This run uses the ASAP7 PDK with modified .lib files. The gates' delay, capacitance and power values were changed, so the results differ from those of the original ASAP7. The other PDK files (.lef, .gds, wire RC) are unchanged.

### src/rtl/alu_pipe_pkg.sv
// alu_pipe_pkg: shared opcode encodings, flag bit positions and the
// multiplier state type used by alu_pipe and alu_seq_mul.
package alu_pipe_pkg;

    typedef enum logic [3:0] {
        OP_ADD  = 4'd0,
        OP_SUB  = 4'd1,
        OP_AND  = 4'd2,
        OP_OR   = 4'd3,
        OP_XOR  = 4'd4,
        OP_SLL  = 4'd5,
        OP_SRL  = 4'd6,
        OP_SRA  = 4'd7,
        OP_SLT  = 4'd8,
        OP_SLTU = 4'd9,
        OP_MUL  = 4'd10
    } alu_op_e;

    localparam int FLAG_Z   = 0;
    localparam int FLAG_C   = 1;
    localparam int FLAG_V   = 2;
    localparam int FLAG_N   = 3;
    localparam int FLAG_ILL = 4;

    typedef enum logic [1:0] {
        IDLE,
        BUSY,
        DONE
    } mul_state_e;

endpackage

### src/rtl/alu_seq_mul.sv
// alu_seq_mul: iterative shift-add multiplier, one partial product per clock.
// start is held high by the owner while its operand bundle waits; once the
// product is ready, dropping start releases the unit back to IDLE.
module alu_seq_mul
    import alu_pipe_pkg::*;
#(
    parameter int WIDTH = 32
) (
    input  logic             Clk,
    input  logic             Rst,
    input  logic             start,
    input  logic [WIDTH-1:0] a,
    input  logic [WIDTH-1:0] b,
    output logic             busy,
    output logic             done,
    output logic [WIDTH-1:0] product
);

    localparam int CW = $clog2(WIDTH);

    mul_state_e       state;
    mul_state_e       state_next;
    logic [CW-1:0]    cnt;
    logic [WIDTH-1:0] mcand;
    logic [WIDTH-1:0] mplier;
    logic [WIDTH-1:0] acc;

    // State register for the multiplier control FSM.
    always_ff @(posedge Clk or posedge Rst) begin
        if (Rst) begin
            state <= IDLE;
        end else begin
            state <= state_next;
        end
    end

    // Next-state logic: load on start, WIDTH shift-add steps, then hold until released.
    always_comb begin
        state_next = state;
        case (state)
            IDLE: if (start) state_next = BUSY;
            BUSY: if (cnt == CW'(WIDTH - 1)) state_next = DONE;
            DONE: if (!start) state_next = IDLE;
            default: state_next = IDLE;
        endcase
    end

    // Datapath: capture operands on entry to BUSY, then add and shift once per cycle.
    always_ff @(posedge Clk or posedge Rst) begin
        if (Rst) begin
            cnt    <= '0;
            mcand  <= '0;
            mplier <= '0;
            acc    <= '0;
        end else if (state == IDLE && start) begin
            cnt    <= '0;
            mcand  <= a;
            mplier <= b;
            acc    <= '0;
        end else if (state == BUSY) begin
            if (mplier[0]) acc <= acc + mcand;
            mcand  <= mcand << 1;
            mplier <= mplier >> 1;
            cnt    <= cnt + CW'(1);
        end
    end

    assign busy    = (state == BUSY);
    assign done    = (state == DONE);
    assign product = acc;

endmodule

### src/rtl/alu_pipe.sv
// alu_pipe: two-stage ALU with valid/ready on both sides.
// S1 registers the operand bundle, S2 registers Result/Flags.
// Define ALU_PIPE_MUL_EN to build the iterative multiplier (opcode MUL);
// without it MUL is reported as an illegal opcode.
module alu_pipe
    import alu_pipe_pkg::*;
#(
    parameter int WIDTH = 32
) (
    input  logic             Clk,
    input  logic             Rst,
    input  logic             InValid,
    output logic             InReady,
    input  logic [3:0]       Op,
    input  logic [WIDTH-1:0] ArgA,
    input  logic [WIDTH-1:0] ArgB,
    output logic             OutValid,
    input  logic             OutReady,
    output logic [WIDTH-1:0] Result,
    output logic [4:0]       Flags
);

    localparam int SHW = $clog2(WIDTH);

    logic             s1_valid;
    logic [3:0]       s1_op;
    logic [WIDTH-1:0] s1_a;
    logic [WIDTH-1:0] s1_b;

    logic             s1_done;
    logic             s1_advance;
    logic             accept;

    logic [WIDTH-1:0] res;
    logic [4:0]       flg;
    logic [WIDTH:0]   sum_ext;
    logic             carry;
    logic             ovf;
    logic             ill;
    logic [SHW-1:0]   shamt;

`ifdef ALU_PIPE_MUL_EN
    logic             mul_start;
    logic             mul_busy;
    logic             mul_done;
    logic [WIDTH-1:0] mul_product;

    assign mul_start = s1_valid && (s1_op == OP_MUL) && !s1_advance;

    alu_seq_mul #(.WIDTH(WIDTH)) u_mul (
        .Clk     (Clk),
        .Rst     (Rst),
        .start   (mul_start),
        .a       (s1_a),
        .b       (s1_b),
        .busy    (mul_busy),
        .done    (mul_done),
        .product (mul_product)
    );

    assign s1_done = (s1_op != OP_MUL) || (mul_done && !mul_busy);
`else
    assign s1_done = 1'b1;
`endif

    // S1 leaves when its result is ready and S2 is empty or being drained.
    assign s1_advance = s1_valid && s1_done && (!OutValid || OutReady);
    assign InReady    = !s1_valid || s1_advance;
    assign accept     = InValid && InReady;
    assign shamt      = s1_b[SHW-1:0];

    // Single-cycle operations and flag generation for the bundle held in S1.
    always_comb begin
        res     = '0;
        sum_ext = '0;
        carry   = 1'b0;
        ovf     = 1'b0;
        ill     = 1'b0;
        case (s1_op)
            OP_ADD: begin
                sum_ext = {1'b0, s1_a} + {1'b0, s1_b};
                res     = sum_ext[WIDTH-1:0];
                carry   = sum_ext[WIDTH];
                ovf     = (s1_a[WIDTH-1] == s1_b[WIDTH-1]) && (res[WIDTH-1] != s1_a[WIDTH-1]);
            end
            OP_SUB: begin
                sum_ext = {1'b0, s1_a} + {1'b0, ~s1_b} + (WIDTH+1)'(1);
                res     = sum_ext[WIDTH-1:0];
                carry   = sum_ext[WIDTH];
                ovf     = (s1_a[WIDTH-1] != s1_b[WIDTH-1]) && (res[WIDTH-1] != s1_a[WIDTH-1]);
            end
            OP_AND:  res = s1_a & s1_b;
            OP_OR:   res = s1_a | s1_b;
            OP_XOR:  res = s1_a ^ s1_b;
            OP_SLL:  res = s1_a << shamt;
            OP_SRL:  res = s1_a >> shamt;
            OP_SRA:  res = $signed(s1_a) >>> shamt;
            OP_SLT:  res = {{(WIDTH-1){1'b0}}, ($signed(s1_a) < $signed(s1_b))};
            OP_SLTU: res = {{(WIDTH-1){1'b0}}, (s1_a < s1_b)};
`ifdef ALU_PIPE_MUL_EN
            OP_MUL:  res = mul_product;
`endif
            default: ill = 1'b1;
        endcase

        flg = '0;
        if (ill) begin
            flg[FLAG_ILL] = 1'b1;
            flg[FLAG_Z]   = 1'b1;
        end else begin
            flg[FLAG_Z] = (res == '0);
            flg[FLAG_C] = carry;
            flg[FLAG_V] = ovf;
            flg[FLAG_N] = res[WIDTH-1];
        end
    end

    // Operand register: load on accept, empty when the bundle moves on to S2.
    always_ff @(posedge Clk or posedge Rst) begin
        if (Rst) begin
            s1_valid <= 1'b0;
            s1_op    <= '0;
            s1_a     <= '0;
            s1_b     <= '0;
        end else if (accept) begin
            s1_valid <= 1'b1;
            s1_op    <= Op;
            s1_a     <= ArgA;
            s1_b     <= ArgB;
        end else if (s1_advance) begin
            s1_valid <= 1'b0;
        end
    end

    // Output register: frozen while stalled, refilled from S1 or emptied on drain.
    always_ff @(posedge Clk or posedge Rst) begin
        if (Rst) begin
            OutValid <= 1'b0;
            Result   <= '0;
            Flags    <= '0;
        end else if (s1_advance) begin
            OutValid <= 1'b1;
            Result   <= res;
            Flags    <= flg;
        end else if (OutReady) begin
            OutValid <= 1'b0;
        end
    end

endmodule
### config.mk
export PLATFORM = asap7
export DESIGN_NAME = alu_pipe
export DESIGN_NICKNAME = d
export VERILOG_FILES = /design/src/rtl/alu_pipe_pkg.sv /design/src/rtl/alu_seq_mul.sv /design/src/rtl/alu_pipe.sv
export SDC_FILE = /design/constraint.sdc
export NUM_CORES = 1
export LEC_CHECK = 0
export BUFFER_PORTS_ARGS = -buffer_cell BUFx2_ASAP7_75t_R
export CORE_MARGIN = 1.5
export CORE_UTILIZATION = 65
export CORNER = WC
export CTS_BUF_LIST = BUFx2_ASAP7_75t_R BUFx4_ASAP7_75t_R BUFx8_ASAP7_75t_R
export CTS_CLUSTER_DIAMETER = 25
export DETAILED_ROUTE_END_ITERATION = 8
export GPL_TIMING_DRIVEN = 1
export PLACE_DENSITY_LB_ADDON = 0.25
export SKIP_CTS_REPAIR_TIMING = 1
export SLEW_MARGIN = 30
export SYNTH_ARGS = -nofsm -noshare
export SYNTH_HDL_FRONTEND = slang
export SYNTH_SLANG_ARGS = --single-unit
export TNS_END_PERCENT = 100
export WC_NLDM_LIB_FILES = /design/modified/asap7sc7p5t_AO_RVT_SS_nldm_211120.lib /design/modified/asap7sc7p5t_INVBUF_RVT_SS_nldm_220122.lib /design/modified/asap7sc7p5t_OA_RVT_SS_nldm_211120.lib /design/modified/asap7sc7p5t_SIMPLE_RVT_SS_nldm_211120.lib /design/modified/asap7sc7p5t_SEQ_RVT_SS_nldm_220123.lib
### constraint.sdc
# times in ps, capacitances in fF
create_clock -name Clk -period 2010 [get_ports Clk]
set_input_delay 603 -clock Clk [delete_from_list [all_inputs] [get_ports Clk]]
set_output_delay 603 -clock Clk [all_outputs]
set_load 5 [all_outputs]
### asap7_excerpts/config.mk
# Excerpt of asap7/config.mk
# The design's config.mk overrides what is set with ?=.
export DONT_USE_CELLS          = *x1p*_ASAP7* *xp*_ASAP7*
export DONT_USE_CELLS          += SDF* ICG*
export IO_PLACER_H             ?= M4
export IO_PLACER_V             ?= M5
export PLACE_DENSITY ?= 0.60
export MIN_ROUTING_LAYER       ?= M2
export MIN_CLK_ROUTING_LAYER   ?= M4
export MAX_ROUTING_LAYER       ?= M7
### asap7_excerpts/tech.lef
# Excerpt of asap7/lef/asap7_tech_1x_201209.lef
LAYER M1
  TYPE ROUTING ;
  DIRECTION VERTICAL ;
  PITCH 0.036 ;
  WIDTH 0.018 ;
END M1
LAYER M2
  TYPE ROUTING ;
  DIRECTION HORIZONTAL ;
  WIDTH 0.018 ;
  PITCH 0.045 0.036 ;
END M2
LAYER M3
  TYPE ROUTING ;
  DIRECTION VERTICAL ;
  PITCH 0.036 ;
  WIDTH 0.018 ;
END M3
LAYER M4
  TYPE ROUTING ;
  DIRECTION HORIZONTAL ;
  PITCH 0.048 ;
  WIDTH 0.024 ;
END M4
LAYER M5
  TYPE ROUTING ;
  DIRECTION VERTICAL ;
  PITCH 0.048 ;
  WIDTH 0.024 ;
END M5
LAYER M6
  TYPE ROUTING ;
  DIRECTION HORIZONTAL ;
  PITCH 0.064 ;
  WIDTH 0.032 ;
END M6
LAYER M7
  TYPE ROUTING ;
  DIRECTION VERTICAL ;
  PITCH 0.064 ;
  WIDTH 0.032 ;
  TYPE ROUTING ;
  DIRECTION VERTICAL ;
END M7
# Excerpt of asap7/lef/asap7sc7p5t_28_R_1x_220121a.lef
SITE asap7sc7p5t
  CLASS CORE ;
  SIZE 0.054 BY 0.270 ;
END asap7sc7p5t
### asap7_excerpts/setRC.tcl
# Excerpt of asap7/setRC.tcl
# kohm/um and fF/um, for estimates until the routed wires are extracted.
set_layer_rc -layer M2 -resistance 4.62311E-02 -capacitance 1.84542E-01
set_layer_rc -layer M3 -resistance 3.63251E-02 -capacitance 1.53955E-01
set_layer_rc -layer M4 -resistance 2.03083E-02 -capacitance 1.89434E-01
set_layer_rc -layer M5 -resistance 1.93005E-02 -capacitance 1.71593E-01
set_layer_rc -layer M6 -resistance 1.18619E-02 -capacitance 1.76146E-01
set_layer_rc -layer M7 -resistance 1.25311E-02 -capacitance 1.47030E-01
set_wire_rc -signal -resistance 3.23151E-02 -capacitance 1.73323E-01
set_wire_rc -clock -resistance 5.13971E-02 -capacitance 1.44549E-01
### asap7_excerpts/modified/cells.lib
/* modified .lib: these are not the original PDK's values */
/* Excerpt of the modified library that the flow read. It holds, for a selection of cell families,
   the type with the most instances after synthesis (run 1). Some cells of the worst setup path
   after synthesis (run 1) are included. Delay tables are given for some arcs of that path, cut to
   the rows and columns near its slews and loads. The other tables are samples, cut to their first
   index points. All files have the units and conditions of the first. Other cells, attributes and
   tables are omitted. */
/* /design/modified/asap7sc7p5t_AO_RVT_SS_nldm_211120.lib (modified) */
library (asap7sc7p5t_AO_RVT_SS_nldm_211120) {
  delay_model : table_lookup;
  capacitive_load_unit (1,ff);
  leakage_power_unit : "1pW";
  time_unit : "1ps";
  voltage_unit : "1V";
  nom_voltage : 0.63;
  lu_table_template (delay_template_7x7_x1) {
    variable_1 : input_net_transition;
    variable_2 : total_output_net_capacitance;
  }
  power_lut_template (power_template_7x7_x1) {
    variable_1 : input_transition_time;
    variable_2 : total_output_net_capacitance;
  }
  cell (AO21x1_ASAP7_75t_R) {
    area : 0.08748;
    leakage_power () {
      value : 1643.44;
    }
    pin (Y) {
      direction : output;
      function : "(A1 * A2) + (B)";
      max_capacitance : 46.08;
      timing () {
        related_pin : "A1";
        timing_sense : positive_unate;
        timing_type : combinational;
        cell_rise (delay_template_7x7_x1) {
          index_1 ("5, 10, 20");
          index_2 ("0.72, 1.44");
          values ( \
            "27.9647, 33.9153", \
            "29.3957, 35.3499", \
            "32.1635, 38.0789" \
          );
        }
      }
      internal_power () {
        related_pin : "B";
        when : "(!A1 * !A2)";
        rise_power (power_template_7x7_x1) {
          index_1 ("5, 10");
          index_2 ("0.72, 1.44");
          values ( \
            "0.0421094, 0.0434908", \
            "0.0408896, 0.0423244" \
          );
        }
      }
    }
    pin (A1) {
      direction : input;
      capacitance : 0.643132;
    }
    pin (A2) {
      direction : input;
      capacitance : 0.660315;
    }
    pin (B) {
      direction : input;
      capacitance : 0.661426;
    }
  }
}
/* /design/modified/asap7sc7p5t_INVBUF_RVT_SS_nldm_220122.lib (modified) */
library (asap7sc7p5t_INVBUF_RVT_SS_nldm_211120) {
  lu_table_template (delay_template_7x7_x1) {
    variable_1 : input_net_transition;
    variable_2 : total_output_net_capacitance;
  }
  cell (BUFx2_ASAP7_75t_R) {
    area : 0.0729;
    leakage_power () {
      value : 2602.54;
    }
    pin (Y) {
      direction : output;
      function : "A";
      max_capacitance : 92.16;
      timing () {
        related_pin : "A";
        timing_sense : positive_unate;
        timing_type : combinational;
        cell_fall (delay_template_7x7_x1) {
          index_1 ("10, 20, 40");
          index_2 ("1.44, 2.88, 5.76, 11.52");
          values ( \
            "21.1264, 24.4616, 30.1573, 40.5804", \
            "23.73, 27.077, 32.7652, 43.2066", \
            "28.7922, 32.1448, 37.8103, 48.1434" \
          );
        }
      }
    }
    pin (A) {
      direction : input;
      capacitance : 0.57741;
    }
  }
  cell (INVx1_ASAP7_75t_R) {
    area : 0.04374;
    leakage_power () {
      value : 891.019;
    }
    pin (Y) {
      direction : output;
      function : "!A";
      max_capacitance : 46.08;
      timing () {
        related_pin : "A";
        timing_sense : negative_unate;
        timing_type : combinational;
        cell_rise (delay_template_7x7_x1) {
          index_1 ("5, 10");
          index_2 ("0.72, 1.44");
          values ( \
            "11.9232, 17.548", \
            "14.0466, 19.7101" \
          );
        }
      }
    }
    pin (A) {
      direction : input;
      capacitance : 0.688732;
    }
  }
}
/* /design/modified/asap7sc7p5t_OA_RVT_SS_nldm_211120.lib (modified) */
library (asap7sc7p5t_OA_RVT_SS_nldm_211120) {
  lu_table_template (delay_template_7x7_x1) {
    variable_1 : input_net_transition;
    variable_2 : total_output_net_capacitance;
  }
  power_lut_template (power_template_7x7_x1) {
    variable_1 : input_transition_time;
    variable_2 : total_output_net_capacitance;
  }
  cell (OA21x2_ASAP7_75t_R) {
    area : 0.10206;
    leakage_power () {
      value : 3743.52;
    }
    pin (Y) {
      direction : output;
      function : "(A1 * B) + (A2 * B)";
      max_capacitance : 92.16;
      timing () {
        related_pin : "A1";
        timing_sense : positive_unate;
        timing_type : combinational;
        cell_rise (delay_template_7x7_x1) {
          index_1 ("5, 10, 20");
          index_2 ("1.44, 2.88, 5.76");
          values ( \
            "32.9151, 39.2395, 50.278", \
            "34.584, 40.9171, 51.9592", \
            "38.347, 44.6499, 55.7004" \
          );
        }
      }
      internal_power () {
        related_pin : "B";
        when : "(!A1 * A2)";
        rise_power (power_template_7x7_x1) {
          index_1 ("5, 10, 20");
          index_2 ("1.44, 2.88");
          values ( \
            "0.0729566, 0.0761615", \
            "0.0719358, 0.0750279", \
            "0.0702118, 0.0730117" \
          );
        }
      }
    }
    pin (A1) {
      direction : input;
      capacitance : 0.451444;
    }
    pin (A2) {
      direction : input;
      capacitance : 0.477773;
    }
    pin (B) {
      direction : input;
      capacitance : 0.467815;
    }
  }
}
/* /design/modified/asap7sc7p5t_SIMPLE_RVT_SS_nldm_211120.lib (modified) */
library (asap7sc7p5t_SIMPLE_RVT_SS_nldm_211120) {
  lu_table_template (delay_template_7x7_x1) {
    variable_1 : input_net_transition;
    variable_2 : total_output_net_capacitance;
  }
  cell (AND2x2_ASAP7_75t_R) {
    area : 0.08748;
    leakage_power () {
      value : 2552.06;
    }
    pin (Y) {
      direction : output;
      function : "(A * B)";
      max_capacitance : 92.16;
      timing () {
        related_pin : "A";
        timing_sense : positive_unate;
        timing_type : combinational;
        cell_rise (delay_template_7x7_x1) {
          index_1 ("5, 10, 20");
          index_2 ("1.44, 2.88, 5.76");
          values ( \
            "26.3484, 31.6315, 40.9367", \
            "27.6761, 32.9567, 42.2684", \
            "30.1154, 35.3794, 44.6883" \
          );
        }
      }
    }
    pin (A) {
      direction : input;
      capacitance : 0.456446;
    }
    pin (B) {
      direction : input;
      capacitance : 0.500196;
    }
  }
  cell (MAJx2_ASAP7_75t_R) {
    area : 0.13122;
    leakage_power () {
      value : 2744.46;
    }
    pin (Y) {
      direction : output;
      function : "(A * B) + (A * C) + (B * C)";
      max_capacitance : 92.16;
      timing () {
        related_pin : "A";
        timing_sense : positive_unate;
        timing_type : combinational;
        cell_rise (delay_template_7x7_x1) {
          index_1 ("5, 10");
          index_2 ("1.44, 2.88");
          values ( \
            "29.8074, 35.3435", \
            "31.2413, 36.762" \
          );
        }
      }
    }
    pin (A) {
      direction : input;
      capacitance : 0.69485;
    }
    pin (B) {
      direction : input;
      capacitance : 1.30779;
    }
    pin (C) {
      direction : input;
      capacitance : 1.10328;
    }
  }
  cell (NAND2x1_ASAP7_75t_R) {
    area : 0.08748;
    leakage_power () {
      value : 958.706;
    }
    pin (Y) {
      direction : output;
      function : "(!A) + (!B)";
      max_capacitance : 46.08;
      timing () {
        related_pin : "A";
        timing_sense : negative_unate;
        timing_type : combinational;
        cell_rise (delay_template_7x7_x1) {
          index_1 ("5, 10");
          index_2 ("0.72, 1.44, 2.88");
          values ( \
            "18.2664, 24.0584, 35.3984", \
            "20.2728, 26.1146, 37.5017" \
          );
        }
      }
    }
    pin (A) {
      direction : input;
      capacitance : 0.82316;
    }
    pin (B) {
      direction : input;
      capacitance : 0.822755;
    }
  }
  cell (NOR2x1_ASAP7_75t_R) {
    area : 0.08748;
    leakage_power () {
      value : 1839.44;
    }
    pin (Y) {
      direction : output;
      function : "(!A * !B)";
      max_capacitance : 46.08;
      timing () {
        related_pin : "A";
        timing_sense : negative_unate;
        timing_type : combinational;
        cell_rise (delay_template_7x7_x1) {
          index_1 ("5, 10, 20");
          index_2 ("0.72, 1.44");
          values ( \
            "10.4585, 13.9461", \
            "11.6826, 15.196", \
            "13.8017, 17.3413" \
          );
        }
      }
    }
    pin (A) {
      direction : input;
      capacitance : 0.846185;
    }
    pin (B) {
      direction : input;
      capacitance : 0.860089;
    }
  }
  cell (OR2x2_ASAP7_75t_R) {
    area : 0.08748;
    leakage_power () {
      value : 2399.82;
    }
    pin (Y) {
      direction : output;
      function : "(A) + (B)";
      max_capacitance : 92.16;
    }
    pin (A) {
      direction : input;
      capacitance : 0.586562;
    }
    pin (B) {
      direction : input;
      capacitance : 0.603658;
    }
  }
  cell (OR3x1_ASAP7_75t_R) {
    area : 0.08748;
    pin (Y) {
      direction : output;
      function : "(A) + (B) + (C)";
      max_capacitance : 46.08;
      timing () {
        related_pin : "C";
        timing_sense : positive_unate;
        timing_type : combinational;
        cell_fall (delay_template_7x7_x1) {
          index_1 ("5, 10");
          index_2 ("0.72, 1.44");
          values ( \
            "37.0949, 41.8457", \
            "38.0836, 42.8389" \
          );
        }
      }
    }
    pin (A) {
      direction : input;
      capacitance : 0.680982;
    }
    pin (B) {
      direction : input;
      capacitance : 0.63352;
    }
    pin (C) {
      direction : input;
      capacitance : 0.634166;
    }
  }
  cell (TIEHIx1_ASAP7_75t_R) {
    area : 0.04374;
    leakage_power () {
      value : 0.86896;
    }
    pin (H) {
      direction : output;
      function : "1";
    }
  }
  cell (XNOR2x2_ASAP7_75t_R) {
    area : 0.16038;
    leakage_power () {
      value : 3706.35;
    }
    pin (Y) {
      direction : output;
      function : "(A * B) + (!A * !B)";
      max_capacitance : 92.16;
      timing () {
        related_pin : "A";
        timing_sense : positive_unate;
        timing_type : combinational;
        when : "B";
        cell_rise (delay_template_7x7_x1) {
          index_1 ("5, 10, 20");
          index_2 ("1.44, 2.88, 5.76");
          values ( \
            "35.1262, 41.6088, 52.8095", \
            "36.584, 43.0688, 54.2707", \
            "39.4571, 45.9301, 57.1354" \
          );
        }
      }
    }
    pin (A) {
      direction : input;
      capacitance : 0.983388;
    }
    pin (B) {
      direction : input;
      capacitance : 0.936082;
    }
  }
}
/* /design/modified/asap7sc7p5t_SEQ_RVT_SS_nldm_220123.lib (modified) */
library (asap7sc7p5t_SEQ_RVT_SS_nldm_220123) {
  lu_table_template (delay_template_7x7) {
    variable_1 : input_net_transition;
    variable_2 : total_output_net_capacitance;
  }
  power_lut_template (passive_power_template_7x1) {
    variable_1 : input_transition_time;
  }
  cell (DFFASRHQNx1_ASAP7_75t_R) {
    area : 0.37908;
    leakage_power () {
      value : 6166.76;
    }
    pin (QN) {
      direction : output;
      function : "IQN";
      max_capacitance : 46.08;
      timing () {
        related_pin : "CLK";
        timing_sense : non_unate;
        timing_type : rising_edge;
        cell_rise (delay_template_7x7) {
          index_1 ("5, 10, 20");
          index_2 ("0.72, 1.44, 2.88");
          values ( \
            "82.9522, 91.8961, 106.727", \
            "84.9784, 93.9385, 108.765", \
            "89.0685, 98.0372, 112.866" \
          );
        }
      }
    }
    pin (CLK) {
      direction : input;
      capacitance : 0.407943;
      internal_power () {
        when : "(!D * !RESETN * !SETN * !QN)";
        rise_power (passive_power_template_7x1) {
          index_1 ("5, 10");
          values ( \
            "0.188919, 0.187519" \
          );
        }
      }
    }
    pin (D) {
      direction : input;
      capacitance : 0.496142;
    }
    pin (RESETN) {
      direction : input;
      capacitance : 0.661783;
    }
    pin (SETN) {
      direction : input;
      capacitance : 0.964825;
    }
    ff (IQN,IQNN) {
      clear : "!SETN";
      clocked_on : "CLK";
      next_state : "!D";
      preset : "!RESETN";
    }
  }
}
# results with the modified .lib
== After elaboration in Yosys (flattened, before gate mapping) ==
Index checks and enable logic that the tools add are counted.

* Register bits after elaboration: 107
* Input port bits: 72
* Output and inout port bits: 39
* Logic and storage cells: 55

* $add $sub $neg: 3
* Order comparisons: 2
* Equal/unequal tests: 13
* Shift-type cells: 3
* Muxes and demuxes: 10
* Bitwise operators: 4
* Reductions and logical operators: 13

{| class="wikitable"
|+ Operator list
! kind !! number
|-
| $pmux W32 S10 || 1
|-
| $add A32 B32 Y33 || 2
|-
| $lt A32 B32 Y1 || 2
|-
| $add A33 B1 Y33 const B || 1
|-
| $and A32 B32 Y32 || 1
|-
| $logic_not A32 Y1 || 1
|-
| $not A32 Y32 || 1
|-
| $or A32 B32 Y32 || 1
|-
| $shl A32 B5 Y32 || 1
|-
| $shr A32 B5 Y32 || 1
|-
| $sshr A32 B5 Y32 || 1
|-
| $xor A32 B32 Y32 || 1
|-
| $eq A4 B3 Y1 const B || 4
|-
| $reduce_or A10 Y1 || 1
|-
| $eq A4 B2 Y1 const B || 2
|-
| $eq A4 B4 Y1 const B || 2
|-
| $mux W1 || 6
|-
| $eq A4 B1 Y1 const B || 1
|-
| $logic_and A1 B1 Y1 || 4
|-
| $logic_not A4 Y1 || 1
|-
| $pmux W1 S2 || 2
|-
| $reduce_bool A2 Y1 || 2
|-
| $mux W3 || 1
|-
| $ne A1 B1 Y1 || 3
|-
| 3 further kinds || 5
|}

== Depth between registers and ports, before layout ==
Gate-level depths: netlist (run 1).

* Word-level depth: 7
* Mapped depth: 17
* Gate-level depth less buffers: 13

== Least setup slack after synthesis (run 1) ==
No wires, ideal clock.

* Path kind: input to output
* From: in OutReady
* To: out InReady
* Data arrival time: 712.7 ps
* Required time: 1,407.0 ps
* Path slack: 694.3 ps
* Stages on the path: 3
* Path buffers: 2
* Cells stage by stage: OR3x1 > BUFx2 > BUFx2

* Longest elaborated chain between the ends: 3

{| class="wikitable"
|+ Ends and longest elaborated chain
! element !! RTL line !! source
|-
| from (decl) || alu_pipe.sv:18 || <nowiki>input logic OutReady,</nowiki>
|-
| $logic_or A1 B1 Y1 || alu_pipe.sv:67 || <nowiki>assign s1_advance = s1_valid && s1_done && (!OutValid || OutReady);</nowiki>
|-
| $logic_and A1 B1 Y1 || alu_pipe.sv:67 ||
|-
| $logic_or A1 B1 Y1 || alu_pipe.sv:68 || <nowiki>assign InReady = !s1_valid || s1_advance;</nowiki>
|-
| to (decl) || alu_pipe.sv:13 || <nowiki>output logic InReady,</nowiki>
|}

No other way between the ends.

== Worst setup path after layout (run 1) ==
Ends and elaborated chain as after synthesis.

== Cells and area after synthesis (run 1), for the excerpt's cell types ==
{| class="wikitable"
|+ Instances and area
! cell type !! number !! total area (um2)
|-
| OA21x2 || 198 || 20.208
|-
| AO21x1 || 171 || 14.959
|-
| BUFx2 || 147 || 10.716
|-
| NAND2x1 || 138 || 12.072
|-
| INVx1 || 115 || 5.030
|-
| AND2x2 || 109 || 9.535
|-
| DFFASRHQNx1 || 106 || 40.182
|-
| OR2x2 || 90 || 7.873
|-
| OR3x1 || 59 || 5.161
|-
| NOR2x1 || 51 || 4.461
|-
| MAJx2 || 45 || 5.905
|-
| XNOR2x2 || 43 || 6.896
|-
| TIEHIx1 || 1 || 0.044
|-
| other types (36) || 613 || 79.694
|-
| total || 1,886 || 222.739
|}

== Slew, load and delay along the worst setup path after synthesis (run 1) ==
No wires, ideal clock.

* Path kind: input to output
* Input arrival: 603.0 ps

{| class="wikitable"
|+ Arc by arc
! cell type !! timing arc !! edge in and out !! input transition (ps) !! load (fF) !! cell delay (ps)
|-
| OR3x1 || C to Y || fall to fall || 0.0 || 0.58 || 35.2
|-
| BUFx2 || A to Y || fall to fall || 16.3 || 5.39 || 31.1
|-
| BUFx2 || A to Y || fall to fall || 24.3 || 11.11 || 43.5
|}

* Data arrival time: 712.7 ps
* Required time: 1,407.0 ps
* Path slack: 694.3 ps

# results with the modified .lib
==> results of run 1 <==
registers in the layout, summed over array words and instances, names as in the netlist:
| signal | flops |
|---|---|
| Result | 31 |
| OutValid | 1 |
| Flags | 5 |
| s1_a | 32 |
| s1_valid | 1 |
| s1_op | 4 |
| s1_b | 32 |
per-stage QoR:
stage	instances	hold WS [ps]	power [mW]
2_1_floorplan	1991	94.6	0.235
3_3_place_gp	2102	99.7	0.266
3_5_place_dp	2109	101	0.269
4_1_cts	2125	101	0.292
5_1_grt	2141	103	0.307
6_report	2141	100	0.300
area by class of cell:
cell class | count | area share, %
sequential | 106 | 17.2
clock inverter | 7 | 0.356
inverter | 119 | 2.31
clock buffer | 9 | 0.393
multi-input combinational | 1491 | 70.2
tie | 106 | 1.98
tap | 136 | 1.70
timing repair buffer | 167 | 5.86
layer usage:
metal | GRT usage, % | share of wire, % | vias up
M1 | - | - | 7049
M2 | 36.9 | 28 | 10700
M3 | 32.8 | 45 | 2420
M4 | 7.77 | 19 | 421
M5 | 6.36 | 6.4 | 51
M6 | 1.46 | 1.1 | 8
M7 | 0.404 | 0.25 | -
report_power, final:
| part | leakage (nW) | internal, mW | switching [mW] |
|---|---|---|---|
| Combinational | 2600 | 0.0681 | 0.143 |
| Sequential | 420 | 0.0492 | 0.0131 |
| Clock | 32.8 | 0.00480 | 0.0186 |
cells by family (layout without fill, tap and decap cells):
family,count (synthesis),count (layout),share of synthesized area (%)
AND/OR/NAND/NOR,590,590,24.0
flip-flops,106,106,18.0
buffers and inverters,288,302,8.27
adder cells (fa/ha/maj),47,47,2.83
XOR/XNOR,83,83,6.05
AO/OA/AOI/OAI,771,771,40.7
other,1,106,0.0196
path summary, 6_finish.rpt:
| path | end | slack (ps) | depth (start not counted) |
|---|---|---|---|
| max in group asynchronous | s1_b[3]$_DFFE_PP0P_ | 1362 | 3 |
| min | Result[1]$_DFFE_PP0P_ | 100 | 1 |
| max reg2reg | Flags[0]$_DFFE_PP0P_ | 1006 | 13 |
| min reg2reg | Result[1]$_DFFE_PP0P_ | 100 | 1 |
| max | InReady | 697 | 3 |
| min in group asynchronous | Result[15]$_DFFE_PP0P_ | 516 | 2 |
worst max-delay path, delay by kind of cell:
kind	cells	cell delay, ps
buffers and inverters	2	57
and+or+nand+nor	1	49
placed cells by master, fill, tap and decap left out, drive strengths merged, types with 4 or more instances in the layout:
master,count
AO32,30
OAI21,45
AOI211,22
AOI221,22
OAI22,12
AOI21,30
INV,125
AO22,39
NAND2,138
AO222,5
XNOR2,55
NOR2,51
AND4,33
AO21,171
OA211,105
OR3,59
OR4,35
TIEHI,106
OR5,8
AND3,52
OA22,13
OR2,90
NOR3,4
AOI22,12
OA221,4
AND5,9
AO221,40
MAJ,45
OA21,198
DFFASRHQN,106
OA222,7
AO211,9
BUF,176
AND2,109
XOR2,28
==> results.yml, run 1 <==
critical_path:
  critPathKind: "in -> out"
  path_common_cell: "BUFx2"
  cp-end-kind: "output port"
  slowest_delay_ps: 49
  critPathRequiredTime_ps: 1407
  cp_data_arrival_time_ps: 710
  cp_slowest_cell: "OR3x1"
  crit_path_max_fanout: 3
  crit_start: "OutReady"
  rr_startpoint: "s1_b[0]$_DFFE_PP0P_"
  path_cells: "BUFx2, OR3x1, BUFx2"
  critical_path.startpoint_type: "input pin"
floorplan:
  die_h_um: 21.5
  design.core.area_um2: 339
  start_util_pct: 65.7
  ios: 111
  rows: 68
  fp.dieW_um: 21.5
  die-area_um2: 463
yosys:
  yosysUniqueCellTypes: 49
  synthArstFlopShare_pct: 100
  synth_common_cells: "OA21x2, AO21x1, BUFx2, NAND2x1, INVx1"
  synth_area_leaders: "DFFASRHQNx1, OA21x2, AO21x1"
  synth_cells: 1886
  synth_top_area_share_pct: 18.0
  avgSynthCellArea_um2: 0.118
  synth-main-ff-cell: "DFFASRHQNx1"
  ys_ff_latch: 106
  syn_area_um2: 223
  ys.warnings.count: 1
  yosysMostFrequentCell: "OA21x2"
  synth_largest_area_cell: "DFFASRHQNx1"
  seq_area_frac_synth_pct: 18.0
clocking:
  clockBufferDepth: 2
  clock_latency_ps: 80
  clock_sinks: 106
  cts.clk_slew.worst_paths_ps: 39
  cts-root-buf: "BUFx4"
  tritoncts: "done"
  htreeDepth: 3
  cts_buffers: 9
cells_and_area:
  regArea_um2: 40.2
  multi_input_area_um2: 164
  area_growth_pct: 4.92
  final_area_um2: 234
  drive_gt1_share_pct: 42.6
  nNetsFinal: 2074
  final_util_pct: 68.9
  diodes: 0
  nFillCells: 1903
drt:
  wl_m4_um: 1310
  dr_wl_m3_um: 3130
  wl_m2_um: 1930
  drtIter0Drc: 753
  num_vias: 20700
  wl_per_cell_um: 3.23
  post-route-drc-count: 0
  wl_um: 6920
  vias_per_cell: 9.66
  first_pass_iters: 4
  ant_nets: 0
place:
  port_buffers: 110
  place_hpwl_um: 5400
  gp_congestion: 0.761
  detailed_place.area_um2: 230
  pre_cts_ws_ps: 695
timing:
  fmax_mhz: 761
  rsz0062_at_grt: "false"
  fin_ws_ps: 697
  clock_skew_ps: 8.50
  slew_headroom_pct: 30.0
  tns_ps: 0
  slew_viol_final: 0
  fin_crit_sh_pct: 65.3
  tightest_slew_ps: 224
  setup_viol: 0
  final_hold_viol_count: 0
  finalCriticalPeriod_ps: 1313
job:
  maxCapViolCount: 0
min_path:
  worstHoldStart: "Result[1]$_DFFE_PP0P_"
  hold_path_class: "reg -> reg"
global_route:
  grt_max_degree: 73
  gr-total-overflow: 0
  grt_pass1_vias: 17200
  grt_usage_pct: 17.3
  grt_pass1_wl_um: 9930
pwr:
  p_leak_nw: 3050
  ir_worst_vdd_mv: 0.492
  power_density_nw_per_um2: 1280
status:
  outcome: "complete, no violations"
(Power assumes the default switching activity.)
==> run 2, diff against run 1 <==
--- a/config.mk
+++ b/config.mk
@@ -7,7 +7,7 @@
 export LEC_CHECK = 0
 export BUFFER_PORTS_ARGS = -buffer_cell BUFx2_ASAP7_75t_R
 export CORE_MARGIN = 1.5
-export CORE_UTILIZATION = 65
+export CORE_UTILIZATION = 57
 export CORNER = WC
 export CTS_BUF_LIST = BUFx2_ASAP7_75t_R BUFx4_ASAP7_75t_R BUFx8_ASAP7_75t_R
 export CTS_CLUSTER_DIAMETER = 25
==> constraint.sdc (replaced) <==
# times in ps, capacitances in fF
create_clock -name Clk -period 1122 [get_ports Clk]
set_input_delay 336.6 -clock Clk [delete_from_list [all_inputs] [get_ports Clk]]
set_output_delay 336.6 -clock Clk [all_outputs]
set_load 5 [all_outputs]
# results with the modified .lib
==> results.yml, run 2 (synthesized netlist as in run 1, its figures left out) <==
clocking:
  clock_sinks: 106
  cts-root-buf: "BUFx4"
  htreeDepth: 3
  clock_latency_ps: 80
  clockBufferDepth: 2
  cts.clk_slew.worst_paths_ps: 36
  cts_buffers: 9
  tritoncts: "done"
place:
  place_hpwl_um: 5690
  port_buffers: 110
  gp_congestion: 0.784
  pre_cts_ws_ps: 210
critical_path:
  crit_start: "s1_b[1]$_DFFE_PP0P_"
  crit_path_max_fanout: 53
  cp_slowest_cell: "DFFASRHQNx1"
  rr_startpoint: "s1_b[1]$_DFFE_PP0P_"
  path_common_cell: "AND5x1"
  critPathRequiredTime_ps: 1167
  path_cells: "INVx5, BUFx2, OA21x2, NAND2x1, OA211x2, AO21x1, AO32x1, AO221x1, AOI221x1, AND5x1, AND5x1, AO32x2"
  critical_path.startpoint_type: "flip-flop"
  cp_data_arrival_time_ps: 980
  cp-end-kind: "flip-flop"
  slowest_delay_ps: 133
  critPathKind: "reg -> reg"
cells_and_area:
  diodes: 0
  area_growth_pct: 4.16
  final_cell_mix: "OA21x2, AO21x1, BUFx2"
  nFillCells: 2191
  nNetsFinal: 2061
  drive_gt1_share_pct: 42.2
  largestRegisters: "s1_a (32), s1_b (32), Result (31)"
  mostFrequentLayoutCell: "OA21x2"
timing:
  fmax_mhz: 1070
  finalCriticalPeriod_ps: 935
  slew_viol_final: 0
  tns_ps: 0
  final_hold_viol_count: 0
  fin_crit_sh_pct: 83.4
  fin_ws_ps: 187
  whs_ps: 101
  setup_viol: 0
  clock_skew_ps: 8.08
  tightest_slew_ps: 225
  slew_headroom_pct: 29.8
  rsz0062_at_grt: "false"
pwr:
  p_leak_nw: 2990
  power_density_nw_per_um2: 2290
  ir_worst_vdd_mv: 0.727
drt:
  post-route-drc-count: 0
  num_vias: 20600
  ant_nets: 0
  vias_per_cell: 9.66
  drtIter0Drc: 750
  wl_per_cell_um: 3.39
  wl_um: 7230
  first_pass_iters: 7
global_route:
  grt_pass1_vias: 17100
  grt_usage_pct: 16.2
  grt_pass1_wl_um: 10300
  grt_max_degree: 72
  gr-total-overflow: 0
status:
  outcome: "complete, no violations"
job:
  maxCapViolCount: 0
min_path:
  worstHoldStart: "Result[8]$_DFFE_PP0P_"
  hold_path_class: "reg -> reg"
floorplan:
  start_util_pct: 58.1
  die_h_um: 22.8
  ios: 111
  die-area_um2: 518
  fp.dieW_um: 22.8
  design.core.area_um2: 383
  rows: 72
## run 2: changes by cell type in the layout (fill, tap and decap cells not counted), moves of 2 or more
cell and change:
BUFx3 -12, BUFx2 +3, BUFx10 -2, BUFx12 -2, INVx4 +2
## run 2: path summary, 6_finish.rpt
path                                          endpoint  cells past startpoint  slack (ps)
worst min-delay path             Result[8]$_DFFE_PP0P_                      1         101
worst min register to register   Result[8]$_DFFE_PP0P_                      1         101
worst max register to register    Flags[0]$_DFFE_PP0P_                     12         187
worst max-delay path              Flags[0]$_DFFE_PP0P_                     12         187
max in group asynchronous         s1_a[27]$_DFFE_PP0P_                      4         651
min in group asynchronous       Result[18]$_DFFE_PP0P_                      2         284
## run 2: final cells by class
cell class	count	area, um^2	area share, %
Clock buffer	9	0.919	0.396
Clock inverter	6	0.729	0.314
Inverter	119	5.39	2.33
Multi-Input combinational cell	1491	164	70.7
Sequential cell	106	40.2	17.3
Tap cell	144	4.20	1.81
Tie cell	106	4.64	2.00
Timing Repair Buffer	154	11.9	5.12
## run 2: critical path: cells and delay by family (launching register included)
family	cells	cell delay (ps)
AO/OA/AOI/OAI	7	410
buffers and inverters	2	192
flip-flops	1	133
AND/OR/NAND/NOR	3	146
## run 2: report_power, final
group	internal, mW	switching (mW)
Combinational	0.120	0.256
Clock	0.00818	0.0316
Sequential	0.0882	0.0240
## run 2: per-layer routing
layer  GRT usage, %  up-vias  routed length [um]
M7            0.493        -                  29
M6            0.842       12                  58
M5             4.65       56                 358
M4             7.89      344                1390
M3             30.6     2439                3240
M2             35.8    10700                2160
M1                -     7026                   -
## run 2: per-stage QoR
step	utilization, %	total power, mW	instances	instance area, um^2
after CTS	60.5	0.521	2134	232
after floorplan	-	0.419	1991	227
final	60.6	0.531	2135	232
after global routing	60.6	0.545	2135	232
after detailed placement	60.0	0.482	2119	230
after global placement	59.9	0.479	2115	230
